`config.mk`:
```
export PLATFORM = ihp-sg13g2
export DESIGN_NAME = i2c_cmd_arbiter_flat
export DESIGN_NICKNAME = d
export VERILOG_FILES = /design/src/rtl/i2c_cmd_arbiter_if.sv /design/src/rtl/i2c_cmd_arbiter.sv /design/src/flat_wrapper.sv
export SDC_FILE = /design/constraint.sdc
export NUM_CORES = 1
export LEC_CHECK = 0
export BUFFER_PORTS_ARGS = -buffer_cell sg13g2_buf_2
export CAP_MARGIN = 30
export CORE_MARGIN = 35
export CORE_UTILIZATION = 55
export CTS_BUF_LIST = sg13g2_buf_8
export CTS_CLUSTER_DIAMETER = 60
export DETAILED_ROUTE_END_ITERATION = 10
export PLACE_DENSITY = 0.85
export SLEW_MARGIN = 0
export SYNTH_ARGS = -nofsm -noshare
export SYNTH_HDL_FRONTEND = slang
export SYNTH_SLANG_ARGS = --single-unit
```
`constraint.sdc`:
```
create_clock -name clk -period 1.4 [get_ports clk]
set_clock_uncertainty 0.15 [all_clocks]
set_input_delay 0.21 -clock clk [delete_from_list [all_inputs] [get_ports clk]]
set_output_delay 0.21 -clock clk [all_outputs]
set_load 0.005 [all_outputs]
```
`src/rtl/i2c_cmd_arbiter_if.sv`:
```
// Requester, status and engine-side signals of the I2C command arbiter.
// The arbiter uses the slave modport; the environment driving it uses master.
interface i2c_cmd_arbiter_if;
   logic [1:0]  req;
   logic [23:0] cmd0;
   logic [23:0] cmd1;
   logic [1:0]  done;
   logic [1:0]  err;
   logic        busy;
   logic        eng_start;
   logic [23:0] eng_cmd;
   logic        eng_abort;
   logic        eng_done;
   logic        eng_nack;

   modport slave (
      input  req, cmd0, cmd1, eng_done, eng_nack,
      output done, err, busy, eng_start, eng_cmd, eng_abort
   );

   modport master (
      output req, cmd0, cmd1, eng_done, eng_nack,
      input  done, err, busy, eng_start, eng_cmd, eng_abort
   );
endinterface

```
`src/rtl/i2c_cmd_arbiter.sv`:
```
// Round-robin arbiter handing 24-bit CODEC commands from two requesters to one I2C write engine.
// Define CMD_RETRY_EN to re-issue NACKed commands up to MAX_RETRY times before reporting err.
module i2c_cmd_arbiter #(
   parameter int unsigned MAX_RETRY   = 3,
   parameter int unsigned GAP_CYC     = 1024,
   parameter int unsigned TIMEOUT_CYC = 262143
) (
   input logic              clk,
   input logic              rst_n,
   i2c_cmd_arbiter_if.slave bus
);
   localparam int unsigned GW = (GAP_CYC > 1) ? $clog2(GAP_CYC) : 1;
   localparam int unsigned TW = (TIMEOUT_CYC > 1) ? $clog2(TIMEOUT_CYC) : 1;
   localparam logic [GW-1:0] GAP_LAST = GW'(GAP_CYC - 1);
   localparam logic [TW-1:0] TO_LAST  = TW'(TIMEOUT_CYC - 1);

   typedef enum logic [1:0] {IDLE, ISSUE, WAIT, GAP} state_e;

   state_e        state_q, state_d;
   // The last-grant pointer doubles as the owner of the transaction in flight.
   logic          last_q, last_d;
   logic [23:0]   cmd_q, cmd_d;
   logic [GW-1:0] gap_q, gap_d;
   logic [TW-1:0] to_q, to_d;
   logic [1:0]    done_q, done_d;
   logic [1:0]    err_q, err_d;
   logic          abort_q, abort_d;
   logic          start_q, busy_q;
   logic          grant;
   logic          retry_now;

`ifdef CMD_RETRY_EN
   localparam int unsigned RW = (MAX_RETRY > 0) ? $clog2(MAX_RETRY + 1) : 1;
   localparam logic [RW-1:0] RETRY_MAX = RW'(MAX_RETRY);

   logic [RW-1:0] rcnt_q, rcnt_d;
   logic          retry_q, retry_d;
`endif

   always_comb begin
      state_d   = state_q;
      last_d    = last_q;
      cmd_d     = cmd_q;
      gap_d     = gap_q;
      to_d      = to_q;
      done_d    = '0;
      err_d     = '0;
      abort_d   = 1'b0;
      grant     = 1'b0;
      retry_now = 1'b0;
`ifdef CMD_RETRY_EN
      rcnt_d    = rcnt_q;
      retry_d   = retry_q;
      retry_now = bus.eng_nack && (rcnt_q < RETRY_MAX);
`endif
      unique case (state_q)
         IDLE: begin
            if (bus.req != 2'b00) begin
               grant   = (bus.req == 2'b11) ? ~last_q : bus.req[1];
               last_d  = grant;
               cmd_d   = grant ? bus.cmd1 : bus.cmd0;
`ifdef CMD_RETRY_EN
               rcnt_d  = '0;
`endif
               state_d = ISSUE;
            end
         end
         ISSUE: begin
            to_d    = '0;
            state_d = WAIT;
         end
         WAIT: begin
            // A completion on the final timeout cycle takes priority over the abort.
            if (bus.eng_done) begin
               gap_d   = '0;
               state_d = GAP;
               if (retry_now) begin
`ifdef CMD_RETRY_EN
                  rcnt_d  = rcnt_q + RW'(1);
                  retry_d = 1'b1;
`endif
               end else if (bus.eng_nack) begin
                  err_d[last_q] = 1'b1;
               end else begin
                  done_d[last_q] = 1'b1;
               end
            end else if (to_q == TO_LAST) begin
               abort_d       = 1'b1;
               err_d[last_q] = 1'b1;
               gap_d         = '0;
               state_d       = GAP;
            end else begin
               to_d = to_q + TW'(1);
            end
         end
         GAP: begin
            if (gap_q == GAP_LAST) begin
               state_d = IDLE;
`ifdef CMD_RETRY_EN
               if (retry_q) begin
                  state_d = ISSUE;
                  retry_d = 1'b0;
               end
`endif
            end else begin
               gap_d = gap_q + GW'(1);
            end
         end
         default: state_d = IDLE;
      endcase
   end

   always_ff @(posedge clk or negedge rst_n) begin
      if (!rst_n) begin
         state_q <= IDLE;
         last_q  <= 1'b1;
         cmd_q   <= '0;
         gap_q   <= '0;
         to_q    <= '0;
         done_q  <= '0;
         err_q   <= '0;
         abort_q <= 1'b0;
         start_q <= 1'b0;
         busy_q  <= 1'b0;
      end else begin
         state_q <= state_d;
         last_q  <= last_d;
         cmd_q   <= cmd_d;
         gap_q   <= gap_d;
         to_q    <= to_d;
         done_q  <= done_d;
         err_q   <= err_d;
         abort_q <= abort_d;
         start_q <= (state_d == ISSUE);
         busy_q  <= (state_d != IDLE);
      end
   end

`ifdef CMD_RETRY_EN
   always_ff @(posedge clk or negedge rst_n) begin
      if (!rst_n) begin
         rcnt_q  <= '0;
         retry_q <= 1'b0;
      end else begin
         rcnt_q  <= rcnt_d;
         retry_q <= retry_d;
      end
   end
`endif

   assign bus.done      = done_q;
   assign bus.err       = err_q;
   assign bus.busy      = busy_q;
   assign bus.eng_start = start_q;
   assign bus.eng_cmd   = cmd_q;
   assign bus.eng_abort = abort_q;
endmodule

```
`src/flat_wrapper.sv`:
```
// flat-port wrapper written by rule: the top's interface ports become plain ports
module i2c_cmd_arbiter_flat 
#(
   parameter int unsigned MAX_RETRY   = 3,
   parameter int unsigned GAP_CYC     = 1024,
   parameter int unsigned TIMEOUT_CYC = 262143
)
  (clk, rst_n, bus_req, bus_cmd0, bus_cmd1, bus_eng_done, bus_eng_nack, bus_done, bus_err, bus_busy, bus_eng_start, bus_eng_cmd, bus_eng_abort);
  i2c_cmd_arbiter_if bus_i ();
  input logic clk;
  input logic rst_n;
  input wire logic [$bits(bus_i.req)-1:0] bus_req;
  input wire logic [$bits(bus_i.cmd0)-1:0] bus_cmd0;
  input wire logic [$bits(bus_i.cmd1)-1:0] bus_cmd1;
  input wire logic [$bits(bus_i.eng_done)-1:0] bus_eng_done;
  input wire logic [$bits(bus_i.eng_nack)-1:0] bus_eng_nack;
  output wire logic [$bits(bus_i.done)-1:0] bus_done;
  output wire logic [$bits(bus_i.err)-1:0] bus_err;
  output wire logic [$bits(bus_i.busy)-1:0] bus_busy;
  output wire logic [$bits(bus_i.eng_start)-1:0] bus_eng_start;
  output wire logic [$bits(bus_i.eng_cmd)-1:0] bus_eng_cmd;
  output wire logic [$bits(bus_i.eng_abort)-1:0] bus_eng_abort;
  assign bus_i.req = bus_req;
  assign bus_i.cmd0 = bus_cmd0;
  assign bus_i.cmd1 = bus_cmd1;
  assign bus_i.eng_done = bus_eng_done;
  assign bus_i.eng_nack = bus_eng_nack;
  assign bus_done = bus_i.done;
  assign bus_err = bus_i.err;
  assign bus_busy = bus_i.busy;
  assign bus_eng_start = bus_i.eng_start;
  assign bus_eng_cmd = bus_i.eng_cmd;
  assign bus_eng_abort = bus_i.eng_abort;
  i2c_cmd_arbiter #(.MAX_RETRY(MAX_RETRY), .GAP_CYC(GAP_CYC), .TIMEOUT_CYC(TIMEOUT_CYC)) u_core (.clk(clk), .rst_n(rst_n), .bus(bus_i));
endmodule
```
`ihp-sg13g2_excerpts/config.mk`:
```
# Excerpt of ihp-sg13g2/config.mk
# The design's config.mk overrides what is set with ?=.
export DONT_USE_CELLS += \
sg13g2_lgcp_1 \
sg13g2_sighold \
sg13g2_slgcp_1 \
sg13g2_dfrbp_2
export CORE_MARGIN ?= 17.5
export PLACE_DENSITY ?= 0.65
export MIN_ROUTING_LAYER    ?= Metal2
export MAX_ROUTING_LAYER    ?= Metal5
```
`ihp-sg13g2_excerpts/tech.lef`:
```
# Excerpt of ihp-sg13g2/lef/sg13g2_tech.lef
LAYER Metal2
  TYPE ROUTING ;
  DIRECTION VERTICAL ;
  PITCH 0.48 ;
  WIDTH 0.20 ;
END Metal2
LAYER Metal3
  TYPE ROUTING ;
  DIRECTION HORIZONTAL ;
  PITCH 0.42 ;
  WIDTH 0.20 ;
END Metal3
LAYER Metal4
  TYPE ROUTING ;
  DIRECTION VERTICAL ;
  PITCH 0.48 ;
  WIDTH 0.20 ;
END Metal4
LAYER Metal5
  TYPE ROUTING ;
  DIRECTION HORIZONTAL ;
  PITCH 0.42 ;
  WIDTH 0.20 ;
END Metal5
# Excerpt of ihp-sg13g2/lef/sg13g2_stdcell.lef
SITE CoreSite
  CLASS CORE ;
  SIZE 0.48 BY 3.78 ;
END CoreSite
```
`ihp-sg13g2_excerpts/setRC.tcl`:
```
# Excerpt of ihp-sg13g2/setRC.tcl
# kohm/um and pF/um, for estimates until the routed wires are extracted.
set_layer_rc -layer Metal2 -resistance 2.53519E-03 -capacitance 1.69121E-04
set_layer_rc -layer Metal3 -resistance 1.54329E-03 -capacitance 1.82832E-04
set_layer_rc -layer Metal4 -resistance 6.31424E-04 -capacitance 1.66454E-04
set_layer_rc -layer Metal5 -resistance 6.84051E-04 -capacitance 8.57431E-05
set_wire_rc -signal -resistance 2.07259E-03 -capacitance 1.73072E-04
set_wire_rc -clock -resistance 2.48603E-03 -capacitance 1.44812E-04
```
`ihp-sg13g2_excerpts/cells.lib`:
```
/* An excerpt, not the whole library; the values are those that the flow read. Cells: for some kinds
   of gate, the type with the most total area after synthesis. It also covers part of the worst
   setup path after layout. Delay tables are given for some arcs of that path, cut to the rows and
   columns near its slews and loads. Further tables are examples, with their first few index points
   only. Other cells, attributes and tables are omitted. */
/* ihp-sg13g2/lib/sg13g2_stdcell_typ_1p20V_25C.lib */
library (sg13g2_stdcell_typ_1p20V_25C) {
  delay_model : table_lookup;
  capacitive_load_unit (1,pf);
  leakage_power_unit : "1pW";
  time_unit : "1ns";
  voltage_unit : "1V";
  nom_temperature : 25;
  nom_voltage : 1.2;
  operating_conditions (sg13g2_stdcell_typ_1p20V_25C) {
    process : 1;
    temperature : 25;
    voltage : 1.2;
  }
  power_lut_template (POWER_7x7ds1) {
    variable_1 : input_transition_time;
    variable_2 : total_output_net_capacitance;
  }
  lu_table_template (TIMING_DELAY_7x7ds1) {
    variable_1 : input_net_transition;
    variable_2 : total_output_net_capacitance;
  }
  power_lut_template (passive_POWER_7x1ds1) {
    variable_1 : input_transition_time;
  }
  cell (sg13g2_a21oi_1) {
    area : 9.072;
    cell_leakage_power : 114.477;
    pin (Y) {
      direction : "output";
      function : "!((A1*A2)+B1)";
      timing () {
        related_pin : "A1";
        timing_sense : negative_unate;
        timing_type : combinational;
        cell_fall (TIMING_DELAY_7x7ds1) {
          index_1 ("0.0186, 0.0966");
          index_2 ("0.001, 0.0234");
          values ( \
            "0.0394872, 0.134277", \
            "0.0686326, 0.176287" \
          );
        }
      }
    }
    pin (A1) {
      direction : "input";
      capacitance : 0.00301392;
    }
    pin (A2) {
      direction : "input";
      capacitance : 0.00304949;
    }
    pin (B1) {
      direction : "input";
      capacitance : 0.00287829;
    }
  }
  cell (sg13g2_buf_1) {
    area : 7.2576;
    pin (X) {
      direction : "output";
      function : "A";
      timing () {
        related_pin : "A";
        timing_sense : positive_unate;
        timing_type : combinational;
        cell_fall (TIMING_DELAY_7x7ds1) {
          index_1 ("0.0966, 0.174");
          index_2 ("0.001, 0.0234");
          values ( \
            "0.0854813, 0.142136", \
            "0.105421, 0.163464" \
          );
        }
      }
    }
    pin (A) {
      direction : "input";
      capacitance : 0.00226339;
    }
  }
  cell (sg13g2_dfrbpq_1) {
    area : 48.9888;
    cell_leakage_power : 510.516;
    pin (Q) {
      direction : "output";
      function : "IQ";
    }
    pin (CLK) {
      direction : "input";
      capacitance : 0.00276968;
      internal_power () {
        rise_power (passive_POWER_7x1ds1) {
          index_1 ("0.0186, 0.0966, 0.174");
          values ( \
            "0.0110468, 0.0106605, 0.0106869" \
          );
        }
      }
    }
    pin (D) {
      direction : "input";
      capacitance : 0.00141962;
    }
    pin (RESET_B) {
      direction : "input";
      capacitance : 0.00508666;
    }
    ff (IQ,IQN) {
      clear : "RESET_B'";
      clocked_on : "CLK";
      next_state : "D";
    }
  }
  cell (sg13g2_dfrbpq_2) {
    area : 50.8032;
    pin (Q) {
      direction : "output";
      function : "IQ";
      timing () {
        related_pin : "CLK";
        timing_sense : non_unate;
        timing_type : rising_edge;
        cell_rise (TIMING_DELAY_7x7ds1) {
          index_1 ("0.0186, 0.0966, 0.174");
          index_2 ("0.001, 0.0468");
          values ( \
            "0.167479, 0.239245", \
            "0.205028, 0.276785", \
            "0.230715, 0.302456" \
          );
        }
      }
    }
    pin (CLK) {
      direction : "input";
      capacitance : 0.00277906;
    }
    pin (D) {
      direction : "input";
      capacitance : 0.00142328;
    }
    pin (RESET_B) {
      direction : "input";
      capacitance : 0.00513072;
    }
    ff (IQ,IQN) {
      clear : "RESET_B'";
      clocked_on : "CLK";
      next_state : "D";
    }
  }
  cell (sg13g2_nand4_1) {
    area : 10.8864;
    pin (Y) {
      direction : "output";
      function : "!(A*B*C*D)";
      timing () {
        related_pin : "C";
        timing_sense : negative_unate;
        timing_type : combinational;
        cell_fall (TIMING_DELAY_7x7ds1) {
          index_1 ("0.0186, 0.0966");
          index_2 ("0.001, 0.0234, 0.039");
          values ( \
            "0.0791897, 0.257114, 0.379621", \
            "0.10484, 0.287102, 0.410026" \
          );
        }
      }
    }
    pin (A) {
      direction : "input";
      capacitance : 0.00287103;
    }
    pin (B) {
      direction : "input";
      capacitance : 0.00301034;
    }
    pin (C) {
      direction : "input";
      capacitance : 0.00302907;
    }
    pin (D) {
      direction : "input";
      capacitance : 0.00299934;
    }
  }
  cell (sg13g2_o21ai_1) {
    area : 9.072;
    cell_leakage_power : 126.64;
    pin (Y) {
      direction : "output";
      function : "!((A1+A2)*B1)";
      timing () {
        related_pin : "A2";
        timing_sense : negative_unate;
        timing_type : combinational;
        cell_rise (TIMING_DELAY_7x7ds1) {
          index_1 ("0.0186, 0.0966");
          index_2 ("0.001, 0.0234, 0.039");
          values ( \
            "0.0584838, 0.216364, 0.323736", \
            "0.0878974, 0.251992, 0.359716" \
          );
        }
      }
      internal_power () {
        related_pin : "B1";
        rise_power (POWER_7x7ds1) {
          index_1 ("0.0186, 0.0966, 0.174");
          index_2 ("0.001, 0.0234, 0.039");
          values ( \
            "0.00172614, 0.00224959, 0.00224182", \
            "0.00156982, 0.00200902, 0.00204874", \
            "0.00172095, 0.00186158, 0.00200056" \
          );
        }
      }
    }
    pin (A1) {
      direction : "input";
      capacitance : 0.00337155;
    }
    pin (A2) {
      direction : "input";
      capacitance : 0.0033406;
    }
    pin (B1) {
      direction : "input";
      capacitance : 0.00320963;
    }
  }
}
```
**Yosys cells after proc, flatten, opt, wreduce, memory -nomap -nowiden**

Index checks and enable logic that the tools add are counted.

- Output and inout port bits: 31
- Register bits after elaboration: 62
- Word-level logic and storage cells: 61
- Input bits: 54

- Add/subtract/negate cells: 2
- Equal/unequal tests: 11
- Reductions and logical operators: 9
- Multiplexer cells: 26
- Magnitude comparators: 2
- Bitwise logic cells: 1

Operators with widths:

| operator | count |
|---|---|
| $mux 18 | 2 |
| $pmux 18 s2 | 1 |
| $mux 10 | 3 |
| $mux 24 | 1 |
| $mux 2 | 11 |
| $pmux 10 s2 | 1 |
| $add 18x1->18 const B | 1 |
| $eq 18x18->1 const B | 1 |
| $add 10x1->10 const B | 1 |
| $eq 10x10->1 const B | 1 |
| $pmux 2 s4 | 1 |
| $reduce_bool 2->1 | 4 |
| $eq 2x2->1 const B | 3 |
| $ne 2x2->1 const B | 3 |
| $reduce_and 3->1 | 2 |
| $mux 1 | 5 |
| $eq 2x1->1 const B | 2 |
| $ne 3x2->1 const B | 1 |
| $logic_not 2->1 | 1 |
| $lt 1x2->1 const B | 1 |
| $reduce_and 2->1 | 1 |
| $demux 1 s1 | 1 |
| $ge 1x1->1 const B | 1 |
| $logic_and 1x1->1 | 1 |
| $not 1->1 | 1 |

**Logic depth before layout (Yosys ltp)**

- Depth in word-level cells: 7
- Gate-level depth with buffers: 7
- Depth with buffers taken out: 5

**Least setup slack after synthesis**

OpenSTA, ideal clock, no wires.

- Path kind: reg2reg
- Start: reg u_core.to_q[4]
- End: reg u_core.to_q[17]
- Buffers on the path: 0
- Clock period less this slack: 1.271 ns
- Slack: 0.129 ns
- Stages on the path, launching flop included: 6
- Required time: 1.125 ns
- Data arrival time: 0.996 ns
- Library setup time: 0.125 ns
- Cells stage by stage: dfrbpq_1 > nand4_1 > nor2_2 > nand4_1 > or3_1 > a21oi_1

- Cells in the longest elaborated chain, start to end: 4
- Elaborated cells between the ends (all ways): 7
- Classes of those cells: add/sub: 1; eq/ne: 2; mux: 3; reduce/logical: 1

RTL lines:

| what | line | source |
|---|---|---|
| start, declared | i2c_cmd_arbiter.sv:24 | `logic [TW-1:0] to_q, to_d;` |
| start signal, assigned | i2c_cmd_arbiter.sv:130 | `to_q <= to_d;` |
| $add 18x1->18 | i2c_cmd_arbiter.sv:93 | `to_d = to_q + TW'(1);` |
| $mux 18 | i2c_cmd_arbiter.sv:87 | `end else if (to_q == TO_LAST) begin` |
| $mux 18 | i2c_cmd_arbiter.sv:74 | `if (bus.eng_done) begin` |
| $pmux 18 s2 | i2c_cmd_arbiter.sv:56 | `unique case (state_q)` |

Parallel ways exist; a longest one is shown, timed or not. The select of a mux whose other input is x is not followed.
A chain may end at the register's enable or synchronous reset.

**Worst setup path in the final report**

Ends and elaborated chain as after synthesis.

**Cells and area after synthesis, for the excerpt's cell types**

Cells by type:

| cell type | count | area (µm²) |
|---|---|---|
| dfrbpq_1 | 62 | 3,037.3 |
| o21ai_1 | 44 | 399.2 |
| a21oi_1 | 39 | 353.8 |
| buf_1 | 16 | 116.1 |
| nand4_1 | 8 | 87.1 |
| types not in the excerpt (23) | 172 | 1,571.2 |
| all cells | 341 | 5,564.7 |

**Cell delays on the worst setup path of the routed design**

Loads are pin plus wire capacitance. Wire resistance can move a delay away from a plain table lookup.

- Path kind: reg2reg
- Launch clock arrival: 0.2187 ns

Arc by arc:

| cell type | pins | edges | input wire delay (ns) | input slew (ns) | load (pF) | arc delay (ns) | output arrival (ns) |
|---|---|---|---|---|---|---|---|
| dfrbpq_2 | CLK -> Q | rise -> rise | 0.0000 | 0.0261 | 0.0180 | 0.1976 | 0.4163 |
| nand4_1 | D -> Y | rise -> fall | 0.0002 | 0.0490 | 0.0151 | 0.2059 | 0.6223 |
| nor2_2 | B -> Y | fall -> rise | 0.0003 | 0.1963 | 0.0145 | 0.1267 | 0.7493 |
| buf_1 | A -> X | rise -> rise | 0.0002 | 0.1042 | 0.0068 | 0.1023 | 0.8518 |
| nand4_1 | C -> Y | rise -> fall | 0.0001 | 0.0394 | 0.0064 | 0.1292 | 0.9810 |
| buf_1 | A -> X | fall -> fall | 0.0001 | 0.1202 | 0.0100 | 0.1144 | 1.0955 |
| o21ai_1 | A2 -> Y | fall -> rise | 0.0001 | 0.0420 | 0.0058 | 0.1012 | 1.1967 |
| a21oi_1 | A1 -> Y | rise -> fall | 0.0001 | 0.0928 | 0.0029 | 0.0762 | 1.2730 |

- Data arrival time: 1.2730 ns
- Required time: 1.3470 ns
- Slack: 0.0740 ns

==> results.cfg <==
[run_status]
status = complete, but fails checks
failed_checks = fanout limit

[cts]
clock_sinks = 62
cts_htree_levels = 4
clk_latency_ns = 0.22
path_clk_slew_ns = 0.03
cts_tree = built
cts-root-buf = buf_8
cts_buffer_depth = 2
numCtsBuffers = 17

[setup_path]
rr_startpoint = u_core.to_q[4]
critPathBufInv = 2
critPathTopFamily = simple AND/OR/NAND/NOR gates
crit_slowest_cell = nand4_1
r2r_slack_ns = 0.07
start_kind = flip-flop
reg2reg_depth = 7
crit_fanout = 4
criticalPathCategory = flip-flop to flip-flop
reg2reg_to = u_core.to_q[17]
slowest_delay_ns = 0.21
cp.required_ns = 1.35
arrival_ns = 1.27
crit_chain = nand4_1 -> nor2_2 -> buf_1 -> nand4_1 -> buf_1 -> o21ai_1 -> a21oi_1
endpoint_kind = flip-flop

[synth]
synth_seq_cells = 62
avgSynthCellArea_um2 = 16.3
synth_common_cells = 62 x dfrbpq_1, 44 x o21ai_1, 39 x a21oi_1
ys_seq_area_frac = 0.546
syn_area_um2 = 5560
yosysWarnings = 1
synth_nets = 395
synth_top_area_cell = dfrbpq_1
ys_types = 28
syn_inst = 341
synth.most_common_cell = dfrbpq_1
synthTopCellsByArea = dfrbpq_1 55%, o21ai_1 7.2%, a21oi_1 6.4%
synth_ff_type = dfrbpq_1
synth_top_cell_area_share = 0.546

[pwr]
p_int_uw = 3970
power_uw = 4970
seqPwrFrac = 0.582
swShare = 0.202
power.switching_uw = 1000
leakage_uw = 0.198
power_density_nw_per_um2 = 696
vdd_drop_max_v = 0.00568
pwr-share-clk = 0.273
p_comb_frac = 0.145

[cells_and_area]
antenna_cells = 0
drive_gt1_frac = 0.242
finalNetCount = 546
fin_cells = 492
area_delta_synth_final_pct = 28.5
fillers = 400

[floorplan]
rows = 25
fp.dieArea_um2 = 29100
initial_utilization = 0.587
core_area_um2 = 9480
die_y_um = 171
io_pins = 85
die_x_um = 171
tap_cells = 0

[min_path]
worstHoldEndpoint = u_core.bus.eng_cmd[17]
hp-start = bus_cmd0[17]
holdPathStages = 3
hold_class = input pin to flip-flop

[job]
drv_cap = 0

[detailed_routing]
drc = 0
drtIter0Drc = 226
wl_um = 13300
postRouteAntennaNets = 0
wire_per_inst_um = 27.0
routed-via-count = 3002
via_per_inst = 6.10
dr.pass1.iters = 4

[placement]
place_inst = 464
dpl.hpwl_um = 10900
place_congestion = 0.534
io_buffers = 84

[sta]
post-route-period-util = 0.947
maxSlewViolCount = 0
relSlewSlack = 0.907
min_period_ns = 1.33
rsz0062_at_grt = yes
drv_fanout = 1
finalSetupViolations = 0
clock.fmax_mhz = 754
finalHoldViolCount = 0
tightest_slew_ns = 0.233

[grt]
grt_pass1_wl_um = 19700
track_usage = 0.0622
grt_pass1_vias = 2846
grt_max_degree = 17
antenna_found_initial = 0
grt_overflow_total = 0
logic make-up (layout without fill, tap and decap cells):
kind of cell | after synthesis | count (layout) | share of synthesized area
AO/OA/AOI/OAI | 90 | 90 | 0.151
AND/OR/NAND/NOR | 145 | 145 | 0.232
XOR/XNOR | 13 | 13 | 0.0339
buffers and inverters | 31 | 182 | 0.0368
flip-flops | 62 | 62 | 0.546
metrics by stage:
step           instance area, µm²  hold slack, ns  TNS, ns  setup slack [ns]  utilization
3_5_place_dp                 6640           0.126        0            0.0324        0.700
2_1_floorplan                5560           0.108        0             0.129            -
6_report                     7150          0.0502        0            0.0740        0.754
3_3_place_gp                 6640           0.121        0            0.0663        0.700
4_1_cts                      7070          0.0344        0           0.00546        0.745
5_1_grt                      7150          0.0489   -0.238           -0.0450        0.754
cell usage in the layout, fill, tap and decap left out:
| cell type | netlist | layout |
|---|---|---|
| buf_8 | 0 | 18 |
| dfrbpq_1 | 62 | 60 |
| a22oi_1 | 1 | 1 |
| and2_1 | 29 | 29 |
| inv_1 | 13 | 15 |
| xor2_1 | 9 | 9 |
| o21ai_1 | 44 | 44 |
| or4_1 | 1 | 1 |
| nand3_1 | 14 | 14 |
| or3_2 | 1 | 1 |
| dfrbpq_2 | 0 | 2 |
| xnor2_1 | 4 | 4 |
| nor2_1 | 19 | 18 |
| nand3b_1 | 1 | 1 |
| nand2_1 | 37 | 37 |
| buf_2 | 2 | 94 |
| nor4_1 | 1 | 1 |
| or3_1 | 2 | 2 |
| or2_1 | 1 | 1 |
| a21o_1 | 5 | 5 |
| nand4_1 | 8 | 8 |
| buf_4 | 0 | 2 |
| nor3_1 | 10 | 10 |
| and3_1 | 6 | 6 |
| a21oi_1 | 39 | 39 |
| nor2b_1 | 2 | 2 |
| nand2b_1 | 9 | 9 |
| nor2_2 | 1 | 2 |
| a221oi_1 | 1 | 1 |
| and4_1 | 3 | 3 |
| buf_1 | 16 | 52 |
| dlygate4sd3_1 | 0 | 1 |
tightest hold or removal path: cells and delay by family:
| family | cells | cell delay, ns |
|---|---|---|
| buffers and inverters | 1 | 0.06 |
| AOI/OAI and AO/OA | 2 | 0.12 |
flip-flops by register name, summed over array words and instances (netlist names):
signal                flops
u_core.bus.busy           1
u_core.bus.eng_abort      1
u_core.gap_q             10
u_core.to_q              18
u_core.state_q            2
u_core.bus.err            2
u_core.bus.eng_cmd       24
u_core.bus.done           2
u_core.bus.eng_start      1
u_core.last_q             1
layout make-up:
cell class / instances / area, µm² / share of cell area
Sequential cell: 62 / 3040 / 0.425
Timing Repair Buffer: 150 / 1300 / 0.182
Clock inverter: 2 / 10.9 / 0.00152
Multi-Input combinational cell: 248 / 2330 / 0.325
Inverter: 13 / 70.8 / 0.00990
Clock buffer: 17 / 401 / 0.0561
metal layers:
metal   up-vias  wire length (µm)  track usage
Metal2     1368              7860        0.175
Metal5        -                18            0
Metal3      110              4680       0.0801
Metal1     1522                 -            -
Metal4        2               727      0.00412
power by group through the flow:
stage	Clock [µW]	Combinational [µW]	Sequential, µW
floorplan	0	370	2890
global placement	0	680	2900
detailed placement	0	710	2910
CTS	1380	718	2890
global route	1440	806	2910
finish	1360	721	2890
worst max-delay path by stage:
stage | from | endpoint | slack (ns) | depth (start not counted)
finish | u_core.to_q[4] | u_core.to_q[17] | 0.07 | 7
CTS | u_core.state_q[1] | u_core.bus.busy | 0.005 | 7
global route | u_core.to_q[6] | u_core.to_q[17] | -0.05 | 7
global placement | u_core.state_q[1] | u_core.gap_q[5] | 0.07 | 7
detailed placement | u_core.state_q[1] | u_core.bus.busy | 0.03 | 7
floorplan | u_core.to_q[4] | u_core.to_q[17] | 0.13 | 5
repair_timing:
action	4_1_cts	5_1_grt
resized for setup	0	9
endpoints found under the setup margin	0	22
hold endpoints to repair	1	0
setup buffers	0	8
hold buffers	1	0
(Power assumes the default switching activity.)
